<file path="src/rtl/andor_arb_pkg.sv">
// Shared types and constants for the AND-OR arbiter slice.
// Contents: FSM state encoding, operand width, operand bit positions.
package andor_arb_pkg;

    localparam int unsigned OP_W  = 4;
    localparam int unsigned A_BIT = 3;
    localparam int unsigned B_BIT = 2;
    localparam int unsigned C_BIT = 1;
    localparam int unsigned D_BIT = 0;

    typedef enum logic [1:0] {
        IDLE = 2'd0,
        EVAL = 2'd1,
        DONE = 2'd2
    } state_e;

endpackage : andor_arb_pkg

</file>
<file path="src/rtl/andor_eval.sv">
// Shared AND-OR evaluation unit: y = (A & B) | (C & D), purely combinational.
// Ports:
//   op_i  operand word {A,B,C,D}, A at the MSB
//   y_c   combinational result
module andor_eval
    import andor_arb_pkg::*;
(
    input  logic [OP_W-1:0] op_i,
    output logic            y_c
);

    assign y_c = (op_i[A_BIT] & op_i[B_BIT]) | (op_i[C_BIT] & op_i[D_BIT]);

endmodule : andor_eval

</file>
<file path="src/rtl/andor_arbiter.sv">
// Round-robin arbiter sharing one AND-OR evaluation unit between N_REQ requesters.
// Ports:
//   CLK, RST_N  clock (rising edge), asynchronous active-low reset
//   REQ         per-requester request level
//   OPS         operands, requester i owns OPS[4i+3:4i] = {A,B,C,D}
//   GNT         one-hot grant, held from grant edge through the DONE cycle
//   Y_OUT       registered result of the granted operation
//   VALID       one-cycle strobe marking Y_OUT for the requester in GNT
//   BUSY        high whenever the FSM is not idle
module andor_arbiter
    import andor_arb_pkg::*;
#(
    parameter int unsigned N_REQ       = 4,
    parameter int unsigned EVAL_CYCLES = 1
) (
    input  logic                  CLK,
    input  logic                  RST_N,
    input  logic [N_REQ-1:0]      REQ,
    input  logic [OP_W*N_REQ-1:0] OPS,
    output logic [N_REQ-1:0]      GNT,
    output logic                  Y_OUT,
    output logic                  VALID,
    output logic                  BUSY
);

    localparam int unsigned PTR_W = (N_REQ > 1) ? $clog2(N_REQ) : 1;
    localparam int unsigned CNT_W = 4;

    state_e             state_q, state_d;
    logic [N_REQ-1:0]   gnt_q, gnt_d;
    logic               y_q, y_d;
    logic               valid_q, valid_d;
    logic               busy_q, busy_d;
    logic [PTR_W-1:0]   ptr_q, ptr_d;
    logic [PTR_W-1:0]   win_q, win_d;
    logic [CNT_W-1:0]   cnt_q, cnt_d;
    logic [OP_W-1:0]    op_q, op_d;

    logic [PTR_W-1:0]   win_c;
    logic [OP_W-1:0]    op_sel_c;
    logic               y_eval_c;

    // First requester at or after ptr, scanning upward with wrap-around.
    function automatic logic [PTR_W-1:0] rr_pick(input logic [N_REQ-1:0] req,
                                                 input logic [PTR_W-1:0] ptr);
        logic        found;
        int unsigned idx;
        rr_pick = '0;
        found   = 1'b0;
        for (int unsigned k = 0; k < N_REQ; k++) begin
            idx = (32'(ptr) + k) % N_REQ;
            if (!found && req[PTR_W'(idx)]) begin
                rr_pick = PTR_W'(idx);
                found   = 1'b1;
            end
        end
    endfunction

    assign win_c = rr_pick(REQ, ptr_q);

    // Operand word of the current arbitration winner.
    always_comb begin
        op_sel_c = '0;
        for (int unsigned i = 0; i < N_REQ; i++) begin
            if (win_c == PTR_W'(i)) begin
                op_sel_c = OPS[i*OP_W +: OP_W];
            end
        end
    end

    andor_eval u_eval (
        .op_i (op_q),
        .y_c  (y_eval_c)
    );

    // Next-state and output decode; everything holds unless a transition says otherwise.
    always_comb begin
        state_d = state_q;
        gnt_d   = gnt_q;
        y_d     = y_q;
        valid_d = 1'b0;
        ptr_d   = ptr_q;
        win_d   = win_q;
        cnt_d   = cnt_q;
        op_d    = op_q;

        case (state_q)
            IDLE: begin
                if (|REQ) begin
                    win_d   = win_c;
                    gnt_d   = N_REQ'(1) << win_c;
                    op_d    = op_sel_c;
                    cnt_d   = CNT_W'(EVAL_CYCLES - 1);
                    state_d = EVAL;
                end
            end
            EVAL: begin
                if (cnt_q != '0) begin
                    cnt_d = cnt_q - 1'b1;
                end else begin
                    y_d     = y_eval_c;
                    valid_d = 1'b1;
                    ptr_d   = (win_q == PTR_W'(N_REQ - 1)) ? '0 : win_q + 1'b1;
                    state_d = DONE;
                end
            end
            DONE: begin
                gnt_d   = '0;
                state_d = IDLE;
            end
            default: begin
                gnt_d   = '0;
                state_d = IDLE;
            end
        endcase

        busy_d = (state_d != IDLE);
    end

    // State and output registers.
    always_ff @(posedge CLK or negedge RST_N) begin
        if (!RST_N) begin
            state_q <= IDLE;
            gnt_q   <= '0;
            y_q     <= 1'b0;
            valid_q <= 1'b0;
            busy_q  <= 1'b0;
            ptr_q   <= '0;
            win_q   <= '0;
            cnt_q   <= '0;
            op_q    <= '0;
        end else begin
            state_q <= state_d;
            gnt_q   <= gnt_d;
            y_q     <= y_d;
            valid_q <= valid_d;
            busy_q  <= busy_d;
            ptr_q   <= ptr_d;
            win_q   <= win_d;
            cnt_q   <= cnt_d;
            op_q    <= op_d;
        end
    end

    assign GNT   = gnt_q;
    assign Y_OUT = y_q;
    assign VALID = valid_q;
    assign BUSY  = busy_q;

endmodule : andor_arbiter

</file>
<file path="config.mk">
export PLATFORM = ihp-sg13g2
export DESIGN_NAME = andor_arbiter
export DESIGN_NICKNAME = d
export VERILOG_FILES = /design/src/rtl/andor_arb_pkg.sv /design/src/rtl/andor_eval.sv /design/src/rtl/andor_arbiter.sv
export SDC_FILE = /design/constraint.sdc
export NUM_CORES = 1
export LEC_CHECK = 0
export BUFFER_PORTS_ARGS = -buffer_cell sg13g2_buf_1
export CAP_MARGIN = 30
export CORE_UTILIZATION = 47
export CTS_CLUSTER_SIZE = 4
export DETAILED_ROUTE_END_ITERATION = 16
export PLACE_DENSITY = 0.72
export SETUP_SLACK_MARGIN = 0.2
export SLEW_MARGIN = 20
export SYNTH_ARGS = -nofsm -noshare
export SYNTH_HDL_FRONTEND = slang
export SYNTH_HIERARCHICAL = 1
export SYNTH_SLANG_ARGS = --single-unit
</file>
<file path="constraint.sdc">
create_clock -name CLK -period 1.6 [get_ports CLK]
set_input_delay 0.16 -clock CLK [delete_from_list [all_inputs] [get_ports CLK]]
set_output_delay 0.16 -clock CLK [all_outputs]
set_load 0.05 [all_outputs]
</file>
==> flow_metrics.py, run 1 <==
metrics = {
    "die": {
        "fp_rows": 17,
        "floorplan.core_area_um2": 4190,
        "floorplan.tapcells": 0,
        "initial_utilization_pct": 48.5,
        "die_h_um": 101,
        "num_io_pins": 29,
        "dieArea_um2": 10200,
        "die_width_um": 101,
    },
    "setup_path": {
        "cp.required_ps": 1680,
        "r2r_end": "GNT[2]$_DFFE_PN0P_",
        "arrival_ps": 1310,
        "r2r_slack_ps": 370,
        "worst_path_dominant_cell_family": "buffers and inverters",
        "worst-setup-path-type": "register to register",
        "cp-endpoint": "GNT[2]$_DFFE_PN0P_",
        "worst_setup_path_start_kind": "register",
        "worst-r2r-cell-count": 7,
        "cpMostUsedCell": "sg13g2_buf_1",
        "critPathLaunch": "ptr_q[1]$_DFFE_PN0P_",
        "stages_on_worst_setup_path": 7,
        "cell_by_cell_listing_of_the_critical_path": "nand2_2, a221oi_1, buf_2, buf_1, buf_1, nand2b_1, o21ai_1",
        "slowest_stage": "sg13g2_dfrbpq_1",
        "cp.buffers_inverters": 3,
        "critical_path_capture_point_type": "register",
        "critical-path-max-stage-delay_ps": 270,
        "cp_max_fo": 8,
        "critical_path.reg2reg.startpoint": "ptr_q[1]$_DFFE_PN0P_",
    },
    "cts": {
        "cts.htree.levels": 2,
        "clock_latency_ps": 190,
        "clock_root_buffer": "sg13g2_buf_2",
        "cts.sinks": 20,
        "cts.clk_slew.worst_paths_ps": 50,
        "tritoncts": "done",
        "cts_buffers": 5,
        "cts.repair.resized": 0,
        "clk_path_buf_depth": 2,
        "cts.hold.buffers_added": 0,
    },
    "timing": {
        "timing.clock.skew_ps": 1.41,
        "report.final.slew_viol_count": 0,
        "rsz_0062_raised_after_global_routing": "false",
        "final_critical_period_ps": 1230,
        "number_of_max_fanout_violations_in_the_final_report": 0,
        "highest_attainable_clock_frequency_mhz": 813,
        "setup_viol": 0,
        "fin_tns_setup_ps": 0,
        "maxSlewHeadroom_pct": 84.9,
        "hold_slack_ps": 238,
        "period_share_pct": 76.8,
        "tightestPinTransition_ps": 380,
        "final_hold_viol_count": 0,
        "worst_slack_ps": 371,
    },
    "synthesis": {
        "synth.avg_cell_area_um2": 16.4,
        "postSynthNetCount": 146,
        "yosysWarnings": 4,
        "ys_seq_area_share_pct": 48.1,
        "synth_ff_type": "sg13g2_dfrbpq_1",
        "syn-cell-area_um2": 2040,
        "postSynthCellCount": 124,
        "synth_cell_types": 29,
        "yosys_reg_bits": 20,
    },
    "route": {
        "drt_wirelength_mm": 3.65,
        "postRouteAntennaNets": 0,
        "detailroute.wirelength.metal3_mm": 1.54,
        "detailedRoute.firstPassIterationCount": 4,
        "metal4WireLength_um": 84,
        "initialDrtViolationCount": 52,
        "wl_per_cell_um": 22.3,
        "vias": 1004,
        "detail_route.drc_violations": 0,
        "via_per_inst": 6.12,
        "wl_metal2_mm": 2.03,
    },
    "global_route": {
        "grt.total_usage_pct": 5.36,
        "largest_net_degree_at_the_start_of_global_routing": 9,
        "antenna_found_initial": 0,
        "remaining_overflow_grt": 0,
        "grt_first_pass_wirelength_mm": 6.05,
        "via_count_of_the_first_global_routing_pass": 1030,
    },
    "power_and_ir_drop": {
        "p_comb_share_pct": 36.4,
        "p_leak_uw": 0.127,
        "p_sw_uw": 581,
        "power.switching_fraction_pct": 31.8,
        "internal-power_uw": 1250,
        "power.share.clock_pct": 8.7,
        "sequentialPowerShare_pct": 54.9,
        "power_per_cell_area_nw_per_um2": 796,
        "power.ir.vdd_worst_v": 0.00452,
    },
    "run": {
        "maxCapViolCount": 0,
    },
    "placement": {
        "pre_cts_slack_ps": 233,
        "hpwlAfterDp_mm": 2.95,
        "placed_cells": 156,
        "placedInstanceArea_um2": 2230,
        "gpl.final_weighted_congestion": 0.517,
        "io_buffer_count": 28,
    },
    "final_layout": {
        "antenna_cells_inserted": 0,
        "stdcell_area_um2": 2300,
        "areaGrowthSynthToFinish_pct": 12.7,
        "fin_cells": 164,
        "fraction_of_layout_cells_with_a_size_suffix_above_1_pct": 6.71,
        "num-nets-final": 188,
    },
    "status": {
        "run_status": "complete, no violations",
    },
    "worst_hold_path": {
        "hold_path_class": "primary input to async pin",
    },
}
-- layer usage --
metal	vias to the layer above	GRT usage, %	part of all wire [%]
Metal1	531	-	-
Metal2	453	14.5	56
Metal3	20	7.88	42
Metal4	0	0	2.3
Metal5	-	0	0
-- cells in the final DEF, fill, tap and decap left out, types with 3 or more instances in the layout --
cell | netlist | layout
sg13g2_nand3b_1 | 8 | 8
sg13g2_and2_1 | 3 | 3
sg13g2_dfrbpq_1 | 20 | 20
sg13g2_nand2_1 | 11 | 11
sg13g2_inv_1 | 6 | 6
sg13g2_or3_1 | 4 | 4
sg13g2_a221oi_1 | 5 | 5
sg13g2_a21o_1 | 4 | 4
sg13g2_a21oi_1 | 5 | 5
sg13g2_nor2_1 | 8 | 8
sg13g2_nor2b_1 | 6 | 6
sg13g2_o21ai_1 | 21 | 21
sg13g2_nand2b_1 | 4 | 4
sg13g2_buf_2 | 1 | 6
sg13g2_buf_1 | 1 | 39
-- sequential cells by signal, summed over array words and instances, names as in the netlist --
name     count
ptr_q        2
state_q      2
cnt_q        4
BUSY         1
GNT          4
win_q        2
Y_OUT        1
op_q         4
-- synth_stat cells, types with 2 or more instances --
| library cell | number | area, µm² |
|---|---|---|
| sg13g2_inv_1 | 6 | 32.7 |
| sg13g2_a221oi_1 | 5 | 72.6 |
| sg13g2_dfrbpq_1 | 20 | 980 |
| sg13g2_a21o_1 | 4 | 50.8 |
| sg13g2_and2_1 | 3 | 27.2 |
| sg13g2_nand3b_1 | 8 | 102 |
| sg13g2_buf_8 | 2 | 47.2 |
| sg13g2_nand2_1 | 11 | 79.8 |
| sg13g2_or3_1 | 4 | 50.8 |
| sg13g2_nor2_1 | 8 | 58.1 |
| sg13g2_a21oi_1 | 5 | 45.4 |
| sg13g2_nor3_1 | 2 | 18.1 |
| sg13g2_nor2b_1 | 6 | 54.4 |
| sg13g2_o21ai_1 | 21 | 191 |
| sg13g2_nand2b_1 | 4 | 36.3 |
| sg13g2_or2_1 | 2 | 18.1 |
-- what timing repair did --
action | 4_1_cts | 5_1_grt
setup endpoints to repair | 0 | 9
endpoints found under the hold margin | 0 | 0
setup buffers | 0 | 3
-- final cells by class --
| class | count | area [µm²] |
|---|---|---|
| fill | 239 | 1900 |
| sequential | 20 | 980 |
| multi-input combinational | 93 | 945 |
| timing repair buffer | 40 | 292 |
| clock buffer | 5 | 45.4 |
| inverter | 6 | 32.7 |
-- stage by stage --
stage | total power (µW) | utilization, %
after global routing | 1940 | 54.7
after detailed placement | 1680 | 53.1
after CTS | 1840 | 54.2
after floorplan | 1540 | -
final | 1830 | 54.7
after global placement | 1660 | 53.1
-- power by group through the flow --
stage / Clock, µW / Combinational [µW] / Sequential (µW)
6_report: 159 / 664 / 1000
3_5_place_dp: 0 / 665 / 1020
5_1_grt: 189 / 738 / 1020
2_1_floorplan: 0 / 421 / 1120
4_1_cts: 166 / 666 / 1000
3_3_place_gp: 0 / 650 / 1010
-- how the worst min path moves through the flow --
stage / to / from
floorplan: BUSY$_DFF_PN0_ / RST_N
CTS: cnt_q[0]$_DFFE_PN0P_ / RST_N
finish: cnt_q[2]$_DFFE_PN0P_ / RST_N
global route: cnt_q[2]$_DFFE_PN0P_ / RST_N
global placement: GNT[3]$_DFFE_PN0P_ / GNT[3]$_DFFE_PN0P_
detailed placement: GNT[1]$_DFFE_PN0P_ / GNT[1]$_DFFE_PN0P_
-- cells by family (layout without fill, tap and decap cells) --
logic type / count (synthesis) / in the layout / share of synthesized area, %
xor gates and xnor gates: 1 / 1 / 0.713
AOI/OAI and AO/OA: 37 / 37 / 18.9
muxes: 1 / 1 / 0.891
and+or+nand+nor: 54 / 54 / 25.9
buffers and inverters: 11 / 51 / 5.44
DFF: 20 / 20 / 48.1
(Power assumes the default switching activity.)
==> run 2: changes to the inputs <==
==> constraint.sdc (replaced) <==
create_clock -name CLK -period 1.2 [get_ports CLK]
set_input_delay 0.12 -clock CLK [delete_from_list [all_inputs] [get_ports CLK]]
set_output_delay 0.12 -clock CLK [all_outputs]
set_load 0.05 [all_outputs]
==> run 2 against run 1 <==
Final area rose by 5.4%. Global-route usage is 0.10 points higher. Clock power up 52%. Sequential cell count unchanged. Clock skew grew 5.2 ps. Non-clock buffer count is 5 higher. Combinational power up 46%. Via count is 0.90% higher. Critical endpoint is now op_q[2]$_DFFE_PN0P_. Largest cell class unchanged. Highest routed layer unchanged.
==> flow_metrics.py, run 2 (synthesized netlist as in run 1, its figures left out) <==
metrics = {
    "setup_path": {
        "cp.required_ps": 1270,
        "cp-endpoint": "op_q[2]$_DFFE_PN0P_",
        "worst-setup-path-type": "register to register",
        "critPathLaunch": "ptr_q[1]$_DFFE_PN0P_",
        "cp_max_fo": 5,
        "worst_setup_path_start_kind": "register",
        "r2r_slack_ps": 130,
        "critical_path_capture_point_type": "register",
        "arrival_ps": 1140,
        "critical_path.reg2reg.startpoint": "ptr_q[1]$_DFFE_PN0P_",
        "worst-r2r-cell-count": 7,
        "r2r_end": "op_q[2]$_DFFE_PN0P_",
    },
    "placement": {
        "hpwlAfterDp_mm": 3.03,
        "io_buffer_count": 28,
        "gpl.final_weighted_congestion": 0.527,
    },
    "power_and_ir_drop": {
        "internal-power_uw": 1750,
        "power.ir.vdd_worst_v": 0.00844,
        "power.share.clock_pct": 9.5,
        "p_leak_uw": 0.122,
        "overall_power_after_layout_uw": 2560,
        "p_comb_share_pct": 38.0,
        "power.switching_fraction_pct": 31.5,
        "sequentialPowerShare_pct": 52.6,
        "p_sw_uw": 805,
        "power_per_cell_area_nw_per_um2": 1060,
    },
    "final_layout": {
        "fillCellCount": 232,
        "multi_input_area_um2": 962,
        "most_common_cell_after_layout_fill_and_taps_aside": "sg13g2_buf_1",
        "ff_latch_area_um2": 985,
        "fraction_of_layout_cells_with_a_size_suffix_above_1_pct": 15.7,
        "areaGrowthSynthToFinish_pct": 18.8,
        "layout_common_cells": "sg13g2_buf_1 (40), sg13g2_o21ai_1 (21), sg13g2_dfrbpq_1 (17), sg13g2_buf_2 (11), sg13g2_nand2_1 (10)",
        "num-nets-final": 193,
        "antenna_cells_inserted": 0,
    },
    "die": {
        "floorplan.tapcells": 0,
        "die_width_um": 101,
        "initial_utilization_pct": 48.5,
        "die_h_um": 101,
        "fp_rows": 17,
        "dieArea_um2": 10200,
        "num_io_pins": 29,
        "floorplan.core_area_um2": 4190,
    },
    "timing": {
        "fin_tns_setup_ps": 0,
        "final_hold_viol_count": 0,
        "report.final.slew_viol_count": 0,
        "setup_viol": 0,
        "number_of_max_fanout_violations_in_the_final_report": 0,
        "maxSlewHeadroom_pct": 91.0,
        "period_share_pct": 88.8,
        "highest_attainable_clock_frequency_mhz": 939,
        "rsz_0062_raised_after_global_routing": "true",
        "tightestPinTransition_ps": 226,
        "final_critical_period_ps": 1070,
        "timing.clock.skew_ps": 6.59,
    },
    "cts": {
        "tritoncts": "done",
        "clock_root_buffer": "sg13g2_buf_2",
        "cts_buffers": 5,
        "cts.htree.levels": 2,
        "clk_path_buf_depth": 2,
        "cts.sinks": 20,
        "clock_latency_ps": 190,
        "cts.clk_slew.worst_paths_ps": 60,
    },
    "global_route": {
        "remaining_overflow_grt": 0,
        "grt_first_pass_wirelength_mm": 6.27,
        "antenna_found_initial": 0,
        "largest_net_degree_at_the_start_of_global_routing": 9,
        "grt.total_usage_pct": 5.46,
        "via_count_of_the_first_global_routing_pass": 1055,
    },
    "route": {
        "via_per_inst": 5.89,
        "detailedRoute.firstPassIterationCount": 4,
        "vias": 1013,
        "postRouteAntennaNets": 0,
        "drt_wirelength_mm": 3.76,
        "initialDrtViolationCount": 99,
        "detail_route.drc_violations": 0,
        "wl_per_cell_um": 21.9,
    },
    "status": {
        "run_status": "complete, no violations",
    },
    "run": {
        "maxCapViolCount": 0,
    },
    "worst_hold_path": {
        "hold_path_class": "primary input to async pin",
    },
}
[run 2: power by group through the flow]
| stage | combinational, µW | clock [µW] | sequential [µW] |
|---|---|---|---|
| final | 972 | 242 | 1350 |
| after global routing | 1090 | 275 | 1370 |
| after CTS | 958 | 250 | 1350 |
| after detailed placement | 917 | 0 | 1350 |
| after global placement | 887 | 0 | 1340 |
| after floorplan | 562 | 0 | 1500 |
[run 2: what timing repair did]
action | in CTS | in global routing
resized for setup | 11 | 5
hold buffers | 0 | 0
setup buffers | 4 | 1
pin swaps | 7 | 5
setup endpoints to repair | 10 | 12
[run 2: critical path, stage by stage (launching register included)]
cell	delay, ps
sg13g2_dfrbpq_2	200
sg13g2_nand2_2	60
sg13g2_a221oi_1	130
sg13g2_buf_2	140
sg13g2_buf_2	90
sg13g2_o21ai_1	70
sg13g2_a221oi_1	160
sg13g2_or3_1	110
[run 2: how the worst min path moves through the flow]
stage,from,end,slack (ps),depth (start not counted)
after floorplan,RST_N,BUSY$_DFF_PN0_,220,0
after global routing,RST_N,cnt_q[2]$_DFFE_PN0P_,200,1
final,RST_N,cnt_q[3]$_DFFE_PN0P_,200,1
after global placement,GNT[2]$_DFFE_PN0P_,GNT[2]$_DFFE_PN0P_,270,2
after detailed placement,GNT[1]$_DFFE_PN0P_,GNT[1]$_DFFE_PN0P_,280,2
after CTS,RST_N,cnt_q[3]$_DFFE_PN0P_,200,1
[run 2: cell type report]
class	count	area share (%)
timing repair buffer	45	15.3
sequential	20	40.7
inverter	6	1.43
clock buffer	8	2.78
multi-input combinational	93	39.8
[run 2: through the flow]
| step | setup WS, ps | hold slack, ps | cell area, µm² | instances | utilization [%] |
|---|---|---|---|---|---|
| floorplan | 215 | 217 | 2040 | 124 | - |
| global placement | 76.9 | 274 | 2260 | 159 | 53.8 |
| detailed placement | 38.4 | 278 | 2260 | 159 | 53.8 |
| CTS | 157 | 197 | 2380 | 171 | 56.8 |
| global route | 68.1 | 196 | 2420 | 172 | 57.7 |
| finish | 134 | 200 | 2420 | 172 | 57.7 |
[run 2: per-layer routing]
layer,GRT usage [%],vias to the layer above,routed length [µm]
Metal1,-,546,-
Metal4,0,0,150
Metal5,0,-,0
Metal2,14.8,434,2050
Metal3,7.99,33,1570
==> run 3: changes to the inputs <==
--- a/config.mk
+++ b/config.mk
@@ -7,13 +7,15 @@
 export LEC_CHECK = 0
 export BUFFER_PORTS_ARGS = -buffer_cell sg13g2_buf_1
 export CAP_MARGIN = 30
-export CORE_UTILIZATION = 47
+export CORE_AREA = 18 18 81 84
 export CTS_CLUSTER_SIZE = 4
 export DETAILED_ROUTE_END_ITERATION = 16
-export PLACE_DENSITY = 0.72
+export DIE_AREA = 0 0 99 102
+export PLACE_DENSITY = 0.79
 export SETUP_SLACK_MARGIN = 0.2
 export SLEW_MARGIN = 20
 export SYNTH_ARGS = -nofsm -noshare
 export SYNTH_HDL_FRONTEND = slang
 export SYNTH_HIERARCHICAL = 1
 export SYNTH_SLANG_ARGS = --single-unit
+export TNS_END_PERCENT = 50
==> run 3 against run 2 <==
Maximum frequency is 1.5% higher. Sequential cell count stayed put. Clock-buffer cell count stayed put. Die area is 0.65% lower. Sequential share of layout area is 0.37 points higher. Register-to-register slack better by 20 ps. Clock power is 4% higher.
==> flow_metrics.py, run 3 (synthesized netlist as in run 1, its figures left out) <==
metrics = {
    "setup_path": {
        "cp.buffers_inverters": 2,
        "worst_path_dominant_cell_family": "compound AO/OA/AOI/OAI gates",
        "r2r_end": "op_q[1]$_DFFE_PN0P_",
        "critical-path-max-stage-delay_ps": 200,
        "cpMostUsedCell": "sg13g2_a221oi_1",
        "slowest_stage": "sg13g2_dfrbpq_2",
        "critical_path_capture_point_type": "register",
        "cp_max_fo": 5,
        "worst_setup_path_start_kind": "register",
        "cell_by_cell_listing_of_the_critical_path": "nand2_2, a221oi_1, buf_2, buf_8, o21ai_1, a221oi_1, or3_1",
        "r2r_slack_ps": 150,
        "worst-setup-path-type": "register to register",
        "cp.required_ps": 1290,
        "worst-r2r-cell-count": 7,
        "arrival_ps": 1140,
        "critical_path.reg2reg.startpoint": "ptr_q[1]$_DFFE_PN0P_",
    },
    "route": {
        "detail_route.drc_violations": 0,
        "vias": 1007,
        "initialDrtViolationCount": 38,
        "postRouteAntennaNets": 0,
        "detailedRoute.firstPassIterationCount": 4,
        "via_per_inst": 5.99,
        "drt_wirelength_mm": 3.77,
        "wl_per_cell_um": 22.5,
    },
    "final_layout": {
        "fin_cells": 168,
        "layout_common_cells": "sg13g2_buf_1 (38), sg13g2_o21ai_1 (21), sg13g2_dfrbpq_1 (17), sg13g2_nand2_1 (10)",
        "antenna_cells_inserted": 0,
        "fraction_of_layout_cells_with_a_size_suffix_above_1_pct": 13.7,
        "areaGrowthSynthToFinish_pct": 17.7,
        "most_common_cell_after_layout_fill_and_taps_aside": "sg13g2_buf_1",
        "fillCellCount": 228,
        "num-nets-final": 189,
        "stdcell_area_um2": 2400,
    },
    "cts": {
        "cts_buffers": 5,
        "clock_latency_ps": 200,
        "tritoncts": "done",
        "cts.sinks": 20,
        "cts.clk_slew.worst_paths_ps": 60,
        "clk_path_buf_depth": 2,
        "cts.htree.levels": 2,
        "clock_root_buffer": "sg13g2_buf_2",
    },
    "die": {
        "dieArea_um2": 10100,
        "die_width_um": 99,
        "die_h_um": 102,
        "initial_utilization_pct": 50.8,
        "floorplan.tapcells": 0,
        "floorplan.core_area_um2": 4010,
        "fp_rows": 17,
        "num_io_pins": 29,
    },
    "placement": {
        "placed_cells": 157,
        "hpwlAfterDp_mm": 3.05,
        "gpl.final_weighted_congestion": 0.566,
        "placedInstanceArea_um2": 2260,
        "io_buffer_count": 28,
    },
    "power_and_ir_drop": {
        "power_per_cell_area_nw_per_um2": 1060,
        "p_leak_uw": 0.111,
        "overall_power_after_layout_uw": 2550,
        "power.ir.vdd_worst_v": 0.00935,
    },
    "worst_hold_path": {
        "min_to": "op_q[0]$_DFFE_PN0P_",
        "hold_depth": 4,
        "hold_path_class": "primary input to register",
        "holdCritStartpoint": "OPS[12]",
    },
    "timing": {
        "tightestPinTransition_ps": 219,
        "timing.clock.skew_ps": 9.36,
        "maxSlewHeadroom_pct": 91.3,
        "rsz_0062_raised_after_global_routing": "true",
        "final_critical_period_ps": 1050,
        "period_share_pct": 87.5,
        "report.final.slew_viol_count": 0,
        "hold_slack_ps": 220,
        "setup_viol": 0,
        "fin_tns_setup_ps": 0,
        "number_of_max_fanout_violations_in_the_final_report": 0,
        "final_hold_viol_count": 0,
        "highest_attainable_clock_frequency_mhz": 952,
    },
    "global_route": {
        "remaining_overflow_grt": 0,
        "grt_busiest_layer": "Metal2",
        "global_route.usage.metal4_pct": 0.329,
        "antenna_found_initial": 0,
        "metal2_usage_pct": 15.7,
        "grt.metal3_usage_pct": 7.92,
        "grt_first_pass_wirelength_mm": 6.39,
        "grt.total_usage_pct": 5.79,
        "largest_net_degree_at_the_start_of_global_routing": 9,
        "via_count_of_the_first_global_routing_pass": 1037,
    },
    "run": {
        "maxCapViolCount": 0,
    },
    "status": {
        "run_status": "complete, no violations",
    },
}
run 3: metrics by stage:
step	utilization (%)	worst slack [ps]
finish	59.8	150
global route	59.8	49.3
CTS	59.3	145
detailed placement	56.2	-1.74
global placement	56.2	64.1
floorplan	-	215
run 3: report_power, final:
part | internal, µW | total, µW | switching (µW)
logic | 389 | 964 | 575
registers | 1250 | 1340 | 89.2
clock network | 111 | 251 | 141
run 3: metal layers:
metal | part of all wire (%) | vias up | wire length [µm]
Metal1 | - | 538 | -
Metal3 | 40 | 36 | 1530
Metal2 | 55 | 433 | 2060
Metal4 | 4.9 | 0 | 184
Metal5 | 0 | - | 0
run 3: layout make-up:
cell class	instances	area (µm²)	share of cell area [%]
Inverter	6	32.7	1.36
Timing Repair Buffer	41	352	14.7
Sequential cell	20	985	41.1
Multi-Input combinational cell	93	960	40.0
Clock buffer	8	67.1	2.80
run 3: worst max path at each step:
stage                               startpoint             endpoint  slack, ps  cells past startpoint
after floorplan           ptr_q[1]$_DFFE_PN0P_  op_q[0]$_DFFE_PN0P_        210                      7
after global placement                  REQ[2]  op_q[1]$_DFFE_PN0P_         60                      9
after detailed placement                REQ[2]  op_q[0]$_DFFE_PN0P_         -2                      9
after CTS                 ptr_q[1]$_DFFE_PN0P_  op_q[1]$_DFFE_PN0P_        150                      7
after global routing      ptr_q[1]$_DFFE_PN0P_  op_q[1]$_DFFE_PN0P_         50                      7
final                     ptr_q[1]$_DFFE_PN0P_  op_q[1]$_DFFE_PN0P_        150                      7
run 3: worst min-delay path: stages:
cell	delay, ps
sg13g2_buf_1	50
sg13g2_nand3b_1	40
sg13g2_a21oi_1	50
sg13g2_or3_1	120
run 3: timing repair:
action	CTS	global route
gates resized for setup	7	3
setup buffers	2	1
hold buffers	0	0
endpoints found under the hold margin	0	0
endpoints found under the setup margin	10	12
pin swaps	9	10
